$ cat src/rtl/uart_char_tx_pkg.sv
// Shared definitions for the UART character transmitter: TX state encoding,
// 8N1 frame constants and the default bit period.
package uart_char_tx_pkg;

  typedef logic [7:0] char_t;
  typedef logic [1:0] tx_state_t;

  localparam tx_state_t ST_IDLE  = 2'd0;
  localparam tx_state_t ST_START = 2'd1;
  localparam tx_state_t ST_DATA  = 2'd2;
  localparam tx_state_t ST_STOP  = 2'd3;

  localparam logic        FRAME_START_BIT = 1'b0;
  localparam logic        FRAME_STOP_BIT  = 1'b1;
  localparam int unsigned FRAME_DATA_BITS = 8;

  // 100 MHz system clock, 115200 baud.
  localparam int unsigned DEFAULT_CLKS_PER_BIT = 868;

endpackage : uart_char_tx_pkg

$ cat src/rtl/uart_char_tx_if.sv
// Character write stream into the transmitter: one byte per cycle, no backpressure.
interface uart_char_tx_if;
  import uart_char_tx_pkg::*;

  char_t char;
  logic  valid_i;

  modport master (output char, output valid_i);
  modport slave  (input  char, input  valid_i);

endinterface : uart_char_tx_if

$ cat src/rtl/uart_char_tx_char_fifo.sv
// Single-clock first-word fall-through character FIFO; rd_data shows the head
// whenever empty is low.
module char_fifo
  import uart_char_tx_pkg::*;
#(
  parameter  int unsigned DEPTH = 16,
  localparam int unsigned AW    = $clog2(DEPTH),
  localparam int unsigned LW    = AW + 1
) (
  input  logic          CLK,
  input  logic          RST,
  input  logic          wr_en,
  input  char_t         wr_data,
  input  logic          rd_en,
  output char_t         rd_data,
  output logic          full,
  output logic          empty,
  output logic [AW:0]   level
);

  localparam logic [AW:0] FULL_LEVEL = LW'(DEPTH);

  char_t         mem [DEPTH];
  logic [AW-1:0] wr_ptr_q, rd_ptr_q;
  logic [AW:0]   count_q, count_d;
  logic          do_wr, do_rd;

  assign full    = (count_q == FULL_LEVEL);
  assign empty   = (count_q == '0);
  assign level   = count_q;
  assign rd_data = mem[rd_ptr_q];

  // A full FIFO refuses a write even when a pop happens on the same edge.
  assign do_wr = wr_en & ~full;
  assign do_rd = rd_en & ~empty;

  always_comb begin
    // NOTE: every always_comb output gets a default first so no path can infer a latch.
    count_d = count_q;
    case ({do_wr, do_rd})
      2'b10:   count_d = count_q + 1'b1;
      2'b01:   count_d = count_q - 1'b1;
      default: count_d = count_q;
    endcase
  end

  // NOTE: storage is not reset; pointers and count alone define which entries are valid.
  always_ff @(posedge CLK) begin
    if (do_wr) mem[wr_ptr_q] <= wr_data;
  end

  always_ff @(posedge CLK or negedge RST) begin
    // NOTE: sequential state uses non-blocking assignments so all registers update together.
    if (!RST) begin
      wr_ptr_q <= '0;
      rd_ptr_q <= '0;
      count_q  <= '0;
    end else begin
      if (do_wr) wr_ptr_q <= wr_ptr_q + 1'b1;
      if (do_rd) rd_ptr_q <= rd_ptr_q + 1'b1;
      count_q <= count_d;
    end
  end

endmodule : char_fifo

$ cat src/rtl/uart_char_tx.sv
// Buffered 8N1 UART transmitter: absorbs character bursts in a FIFO and
// serialises them LSB first, chaining frames with no idle gap.
module uart_char_tx
  import uart_char_tx_pkg::*;
#(
  parameter int unsigned CLKS_PER_BIT = DEFAULT_CLKS_PER_BIT,
  parameter int unsigned FIFO_DEPTH   = 16
) (
  input  logic                          CLK,
  input  logic                          RST,
  uart_char_tx_if.slave                 in_if,
  output logic                          txd,
  output logic                          busy,
  output logic                          drop_o,
  output logic [$clog2(FIFO_DEPTH):0]   level
);

  localparam int unsigned      BAUD_W    = $clog2(CLKS_PER_BIT);
  localparam logic [BAUD_W-1:0] BAUD_LAST = BAUD_W'(CLKS_PER_BIT - 1);
  localparam logic [2:0]       BIT_LAST  = 3'(FRAME_DATA_BITS - 1);

  tx_state_t         state_q, state_d;
  logic [BAUD_W-1:0] baud_q, baud_d;
  logic [2:0]        bit_q, bit_d;
  char_t             shift_q, shift_d;
  logic              drop_q, drop_d;

  logic  pop;
  logic  fifo_full, fifo_empty;
  char_t fifo_head;
  logic  baud_end;

  char_fifo #(
    .DEPTH (FIFO_DEPTH)
  ) u_fifo (
    .CLK     (CLK),
    .RST     (RST),
    .wr_en   (in_if.valid_i),
    .wr_data (in_if.char),
    .rd_en   (pop),
    .rd_data (fifo_head),
    .full    (fifo_full),
    .empty   (fifo_empty),
    .level   (level)
  );

  assign drop_d   = in_if.valid_i & fifo_full;
  assign baud_end = (baud_q == BAUD_LAST);

  always_ff @(posedge CLK or negedge RST) begin
    if (!RST) begin
      state_q <= ST_IDLE;
      baud_q  <= '0;
      bit_q   <= '0;
      shift_q <= '0;
      drop_q  <= 1'b0;
    end else begin
      state_q <= state_d;
      baud_q  <= baud_d;
      bit_q   <= bit_d;
      shift_q <= shift_d;
      drop_q  <= drop_d;
    end
  end

  always_comb begin
    state_d = state_q;
    baud_d  = baud_end ? '0 : baud_q + 1'b1;
    bit_d   = bit_q;
    shift_d = shift_q;
    pop     = 1'b0;

    case (state_q)
      ST_IDLE: begin
        baud_d = '0;
        if (!fifo_empty) begin
          pop     = 1'b1;
          shift_d = fifo_head;
          bit_d   = '0;
          state_d = ST_START;
        end
      end
      ST_START: begin
        if (baud_end) state_d = ST_DATA;
      end
      ST_DATA: begin
        if (baud_end) begin
          shift_d = shift_q >> 1;
          bit_d   = bit_q + 3'd1;
          if (bit_q == BIT_LAST) state_d = ST_STOP;
        end
      end
      ST_STOP: begin
        // Chaining straight into START keeps back-to-back frames contiguous.
        if (baud_end) begin
          if (!fifo_empty) begin
            pop     = 1'b1;
            shift_d = fifo_head;
            bit_d   = '0;
            state_d = ST_START;
          end else begin
            state_d = ST_IDLE;
          end
        end
      end
      default: begin
        baud_d  = '0;
        state_d = ST_IDLE;
      end
    endcase
  end

  // txd follows the registered state, so reset forces the line idle immediately.
  always_comb begin
    txd = FRAME_STOP_BIT;
    case (state_q)
      ST_START: txd = FRAME_START_BIT;
      ST_DATA:  txd = shift_q[0];
      default:  txd = FRAME_STOP_BIT;
    endcase
  end

  assign busy   = (state_q != ST_IDLE) || (level != '0);
  assign drop_o = drop_q;

endmodule : uart_char_tx
$ cat src/flat_wrapper.sv
// flat-port wrapper written by rule: the top's interface ports become plain ports
module uart_char_tx_flat import uart_char_tx_pkg::*;
#(
  parameter int unsigned CLKS_PER_BIT = DEFAULT_CLKS_PER_BIT,
  parameter int unsigned FIFO_DEPTH   = 16
)
  (CLK, RST, txd, busy, drop_o, level, in_if_char, in_if_valid_i);
  uart_char_tx_if in_if_i ();
  input  logic CLK;
  input  logic RST;
  output logic txd;
  output logic busy;
  output logic drop_o;
  output logic [$clog2(FIFO_DEPTH):0] level;
  input wire logic [$bits(in_if_i.char)-1:0] in_if_char;
  input wire logic [$bits(in_if_i.valid_i)-1:0] in_if_valid_i;
  assign in_if_i.char = in_if_char;
  assign in_if_i.valid_i = in_if_valid_i;
  uart_char_tx #(.CLKS_PER_BIT(CLKS_PER_BIT), .FIFO_DEPTH(FIFO_DEPTH)) u_core (.CLK(CLK), .RST(RST), .in_if(in_if_i), .txd(txd), .busy(busy), .drop_o(drop_o), .level(level));
endmodule
$ cat config.mk
export PLATFORM = ihp-sg13g2
export DESIGN_NAME = uart_char_tx_flat
export DESIGN_NICKNAME = d
export VERILOG_FILES = /design/src/rtl/uart_char_tx_pkg.sv /design/src/rtl/uart_char_tx_if.sv /design/src/rtl/uart_char_tx_char_fifo.sv /design/src/rtl/uart_char_tx.sv /design/src/flat_wrapper.sv
export SDC_FILE = /design/constraint.sdc
export NUM_CORES = 1
export LEC_CHECK = 0
export ABC_AREA = 1
export BUFFER_PORTS_ARGS = -buffer_cell sg13g2_buf_2
export CAP_MARGIN = 20
export CELL_PAD_IN_SITES_DETAIL_PLACEMENT = 0
export CELL_PAD_IN_SITES_GLOBAL_PLACEMENT = 2
export CORE_UTILIZATION = 40
export DETAILED_ROUTE_END_ITERATION = 7
export GPL_ROUTABILITY_DRIVEN = 1
export PLACE_DENSITY_LB_ADDON = 0.1
export SYNTH_ARGS = -nofsm -noshare
export SYNTH_HDL_FRONTEND = slang
export SYNTH_HIERARCHICAL = 1
export SYNTH_SLANG_ARGS = --single-unit
$ cat constraint.sdc
create_clock -name CLK -period 4.9 [get_ports CLK]
set_clock_uncertainty 0.15 [all_clocks]
set_input_delay 0.245 -clock CLK [delete_from_list [all_inputs] [get_ports CLK]]
set_output_delay 0.245 -clock CLK [all_outputs]
set_load 0.05 [all_outputs]
Yosys cells after proc, flatten, opt, wreduce, memory -nomap -nowiden
Memory sizes are Yosys's and may differ from the RTL's.
Index checks and enable logic that the tools add are counted.
- input port bits: 11
- memories: 1
- output and inout port bits: 8
- RAM bits: 128
- flip-flop bits (word level): 37
- logic and storage cells: 66
- bitwise logic cells: 5
- add/subtract/negate cells: 6
- muxes and demuxes: 24
- reduce and logical (&&, ||, !) cells: 9
- equality and inequality tests: 13
- memories (name ; words ; width ; read ports ; clocked after Yosys merged registers in ; wr ports ; RTL line ; source):
    u_core.u_fifo.mem ; 16 ; 8 ; 1 ; 0 ; 1 ; uart_char_tx_char_fifo.sv:23 ; char_t mem [DEPTH];
- operators with widths (kind ; number):
    two-way mux 8 bit ; 3
    case mux 8 bit (3 select lines) ; 1
    two-way mux 10 bit ; 2
    adder 10 x 1 -> 10 bit (second input constant) ; 1
    == test 10 bit (second input constant) ; 1
    two-way mux 2 bit ; 5
    case mux 5 bit (2 select lines) ; 1
    two-way mux 3 bit ; 3
    case mux 3 bit (3 select lines) ; 1
    adder 4 x 1 -> 4 bit (second input constant) ; 2
    != test 2 x 1 -> 1 bit (second input constant) ; 4
    case mux 2 bit (4 select lines) ; 1
    == test 2 bit (second input constant) ; 3
    adder 5 x 1 -> 5 bit (second input constant) ; 1
    == test 5 bit (second input constant) ; 1
    zero test 5 bit ; 1
    two-way mux 1 bit ; 5
    AND reduction 5 bit ; 1
    nonzero test 5 bit ; 1
    subtractor 5 x 1 -> 5 bit (second input constant) ; 1
    == test 2 x 1 -> 1 bit (second input constant) ; 2
    case mux 1 bit (2 select lines) ; 2
    nonzero test 2 bit ; 2
    adder 3 x 1 -> 3 bit (second input constant) ; 1
    other kinds (8) ; 11

Depth between registers and ports, before layout
- depth after elaboration: 7
- mapped depth: 17
- gate-level depth less buffers: 17

By module
The synthesis kept the hierarchy.
- by module, submodules not included (module ; area each (µm²) ; sequential area each (µm²) ; times used ; cells an instance):
    char_fifo ; 12130.9 ; 6907.4 ; 1 ; 743
    uart_char_tx ; 2141.0 ; 1175.7 ; 1 ; 137

Worst setup path before layout
No wires, ideal clock.
- kind: flip-flop to flip-flop
- from: reg u_core.u_fifo.count_q[0], in the netlist u_core/u_fifo/level[0]
- to: reg u_core.u_fifo.count_q[3], in the netlist u_core/u_fifo/level[3]
- slack: 3.196 ns
- setup time: 0.119 ns
- data required time: 4.631 ns
- data arrival time: 1.434 ns
- path buffers: 0
- cell stages (with the launch flop): 14
- clock period less this slack: 1.704 ns
- cell sequence: dfrbpq_1 nor2_2 nand2_1 nor2b_2 nor4_1 nor2b_2 nand2_2 nand2_2 a21oi_2 nand2_2 nand3_1 nand2_2 nand2_2 nand2_2
- word-level cells in the longest chain between the ends: 7
- elaborated cells between the ends (all ways): 15
- classes of those cells: add/sub (2); eq/ne (3); mux (4); bitwise (4); reduce/logical (2)
- RTL lines (element ; RTL line ; source):
    from (decl) ; uart_char_tx_char_fifo.sv:25 ; logic [AW:0] count_q, count_d;
    from (signal assigned) ; uart_char_tx_char_fifo.sv:61 ; count_q <= count_d;
    zero test 5 bit * ; uart_char_tx_char_fifo.sv:29 ; assign empty = (count_q == '0);
    net u_core.fifo_empty ; uart_char_tx.sv:29 ; logic fifo_full, fifo_empty;
    two-way mux 1 bit * ; uart_char_tx.sv:76, uart_char_tx.sv:96 ;
    two-way mux 1 bit ; uart_char_tx.sv:95 ; if (baud_end) begin
    case mux 1 bit (2 select lines) * ; uart_char_tx.sv:73 ; case (state_q)
    net u_core.pop ; uart_char_tx.sv:28 ; logic pop;
    bitwise AND 1 bit * ; uart_char_tx_char_fifo.sv:35 ; assign do_rd = rd_en & ~empty;
    == test 2 x 1 -> 1 bit or == test 2 bit (tied branches) ; uart_char_tx_char_fifo.sv:40 ; case ({do_wr, do_rd})
    case mux 5 bit (2 select lines) or nonzero test 2 bit (tied branches) ; -- ;
Mark *: on every way through the listed nets, which the timed path passes. The rest lies on a longest branch.
A chain may end at the register's enable or synchronous reset.

Final worst setup path
- from: reg u_core.u_fifo.rd_ptr_q[0]
- to: reg u_core.shift_q[3]
- word-level cells in the longest chain between the ends: 4
- RTL lines (element ; RTL line ; source):
    from (decl) ; uart_char_tx_char_fifo.sv:24 ; logic [AW-1:0] wr_ptr_q, rd_ptr_q;
    from (signal assigned) ; uart_char_tx_char_fifo.sv:60 ; if (do_rd) rd_ptr_q <= rd_ptr_q + 1'b1;
    memory read (16 x 8 bit) * ; -- ;
    net u_core.fifo_head[3] ; uart_char_tx.sv:30 ; char_t fifo_head;
    two-way mux 8 bit * ; uart_char_tx.sv:76, uart_char_tx.sv:96 ;
    two-way mux 8 bit ; uart_char_tx.sv:95 ;
    case mux 8 bit (3 select lines) * ; uart_char_tx.sv:73 ;
    to (signal assigned) ; uart_char_tx.sv:61 ; shift_q <= shift_d;
    to (decl) ; uart_char_tx.sv:25 ; char_t shift_q, shift_d;
Mark *: on every way through the listed nets, which the timed path passes. The rest lies on a longest branch. The select of a mux whose other input is x is not followed.

==> qor.tcl <==
set qor(grt_pass1_vias) 6734
set qor(setup_viol) 0
set qor(p_switching_mw) 1.07
set qor(design.core.area_um2) 34900
set qor(die_x_um) 224
set qor(metal2_usage_pct) 18.3
set qor(power_frac_comb_pct) 14.9
set qor(max_cap_viol_count) 0
set qor(place_inst) 1059
set qor(global_route.peak_usage_layer) {Metal2}
set qor(worst_path_arrival_time_ps) 2090
set qor(vias) 6433
set qor(stdcell_count) 1121
set qor(clock_power_share_pct) 29.2
set qor(drv_slew) 0
set qor(ctsHtreeMaxLevel) 5
set qor(drv_fanout) 1
set qor(via_per_instance_ratio) 5.74
set qor(cell_variety_after_synth) 32
set qor(post_synth_inst_count) 880
set qor(grt_overflow) 0
set qor(outcome) {finished, violations left}
set qor(setup_crit_path_kind) {reg -> reg}
set qor(die_area_um2) 50100
set qor(rows) 49
set qor(timing.critical_path.to_type) {flop}
set qor(worst_slew_pin_slew_ps) 365
set qor(rrSetupSlack_ps) 2900
set qor(first_pass_grt_wire_length_um) 45600
set qor(count_of_unresolved_drc_violations_after_routing) 0
set qor(worst_hold_path.num_cells) 3
set qor(timing_hold_violations_final) 0
set qor(inserted_diodes) 0
set qor(yosys_warnings) 5
set qor(ys_ff_latch) 165
set qor(starting_density_of_the_core_pct) 41.0
set qor(rsz0062_at_grt) {false}
set qor(dp_hpwl_um) 22100
set qor(tritoncts) {done}
set qor(avgSynthCellArea_um2) 16.2
set qor(grt_antenna_before_repair) 0
set qor(worstPathMaxFanout) 8
set qor(route.detailed.wl_per_inst_um) 26.1
set qor(min_path_type) {in -> reg}
set qor(io-pin-count) 19
set qor(irDropWorstVdd_uv) 3290
set qor(port_buffers) 18
set qor(cts.root.buffer_cell) {sg13g2_buf_8}
set qor(p_int_mw) 3.81
set qor(power.static_leakage_nw) 1190
set qor(tritoncts.num_buffers) 49
set qor(reg2regPathDepth) 10
set qor(cts.reportedPaths.clkPinSlew_ps) 30
set qor(cp.required_ps) 4990
set qor(grt_start_max_net_pins) 17
set qor(leading_cell_type_in_the_layout_fill_and_taps_excluded) {sg13g2_nand2_1}
set qor(number_of_nets_with_antenna_violations_after_detailed_routing) 0
set qor(totalWireLength_um) 29300
set qor(sequential_fraction_of_design_power_pct) 56.0
set qor(clock_path_buffers) 3
set qor(area_growth_syn_to_layout_pct) 20.5
set qor(layout.cells.most_common_list) {sg13g2_nand2_1, sg13g2_o21ai_1, sg13g2_dfrbpq_1}
set qor(violations) {fanout limit}
set qor(taps) 0
set qor(design_power_total_mw) 4.88
set qor(setup_tns_ps) 0
set qor(grtUsagemetal4_pct) 0.139
set qor(die_h_um) 224
set qor(swShare_pct) 21.9
set qor(final.period_utilization_pct) 40.8
set qor(drt_iter0_drc) 249
set qor(power_per_cell_area_nw_per_um2) 284
set qor(drt_first_pass_iters) 4
set qor(fmaxAchievable_ghz) 0.500
set qor(grtUsagemetal3_pct) 13.7
set qor(worst_skew_pair_later_pin_latency_ps) 380
set qor(start_kind) {flop}
set qor(design.final.nets) 1129
set qor(relative_slew_margins_pct) 85.4
set qor(groute.usage.overall_pct) 7.92
set qor(clock_sinks) 165
set qor(fraction_of_the_yosys_area_taken_by_sequential_cells_pct) 56.6
set qor(drive_above_1_share_pct) 10.3
set qor(fin_crit_ps) 2000
set qor(finalWeightedCongestion) 0.455
set qor(post_synth_instance_area_um2) 14300
[sequential cells by signal (all words and copies together), names as in the netlist]
name and cells:
u_core/state_q 2, u_core/u_fifo/rd_ptr_q 4, u_core/drop_o 1, u_core/shift_q 8, u_core/bit_q 3, u_core/u_fifo/wr_ptr_q 4, u_core/baud_q 10, u_core/u_fifo/level 5
u_core/u_fifo/mem 128
[through the flow]
step	hold WS (ps)	setup WS [ps]	util [%]	cell area [um2]
detailed placement	122	2900	44.6	15500
global route	56.8	2720	49.3	17200
finish	66.4	2900	49.3	17200
global placement	124	2930	44.6	15500
floorplan	108	3200	-	15200
CTS	45.1	2880	49.3	17200
[cells in the mapped netlist (all sizes together)]
master,number,area [um2]
and2,1,9.07
a221oi,13,189
a22oi,6,65.1
nor4,1,10.9
a21oi,32,301
nor2,46,356
xor2,2,29.0
nand4,1,10.9
a21o,1,12.7
buf,50,435
nand2b,52,477
nand2,203,1570
xnor2,5,72.6
dfrbpq,165,8080
nand3,55,499
nor3,18,207
inv,47,270
tiehi,1,7.26
nor2b,6,65.3
o21ai,174,1580
mux2,1,18.1
[critical path: stages (launching register included)]
cell	delay (ps)
sg13g2_dfrbpq_1	210
sg13g2_buf_1	170
sg13g2_nor2_1	290
sg13g2_buf_1	290
sg13g2_buf_1	220
sg13g2_a21oi_1	100
sg13g2_nand3_1	70
sg13g2_nand3_1	130
sg13g2_nand2_1	70
sg13g2_o21ai_1	70
sg13g2_o21ai_1	80
[area by class of cell]
type                    instances  area (um2)
tie cells                     128         929
inverters                      47         270
repair buffers                110         904
clock buffers                  49        1500
multi-input cells             617        5480
clock inverters                 5        27.2
flip-flops and latches        165        8080
fillers                      2085       17700
[routing by layer]
| metal | routed length [um] | share of wire, % |
|---|---|---|
| Metal2 | 14400 | 49 |
| Metal3 | 14100 | 48 |
| Metal4 | 819 | 2.8 |
| Metal5 | 2 | 0.0068 |
[power groups by stage]
stage	clock network [mW]	registers, mW	logic, mW
after floorplan	0	2.71	0.541
after global placement	0	2.76	0.708
after detailed placement	0	2.76	0.719
after CTS	1.44	2.74	0.728
after global routing	1.50	2.78	0.829
final	1.42	2.73	0.726
[worst paths after layout]
| kind | from | end |
|---|---|---|
| min in group asynchronous | RST | u_core/baud_q[3] |
| min | in_if_char[0] | u_core/u_fifo/mem[13][0] |
| min reg2reg | u_core/baud_q[0] | u_core/baud_q[0] |
| max | u_core/u_fifo/rd_ptr_q[0] | u_core/shift_q[3] |
| max in group asynchronous | RST | u_core/shift_q[5] |
| max reg2reg | u_core/u_fifo/rd_ptr_q[0] | u_core/shift_q[3] |
[logic make-up after synthesis]
family	after synthesis	synth area share, %
flip-flops	165	56.6
AO/OA/AOI/OAI	226	15.0
AND/OR/NAND/NOR	383	22.5
other	1	0.0509
XOR/XNOR	7	0.712
buffers and inverters	97	4.95
multiplexers	1	0.127
[timing repair]
item                      in CTS  in global routing
setup buffers                  0                  0
hold buffers                   8                  0
hold endpoints to repair      15                  0
resized for setup              0                  0
No activity file was read; power rests on OpenSTA's default activity.
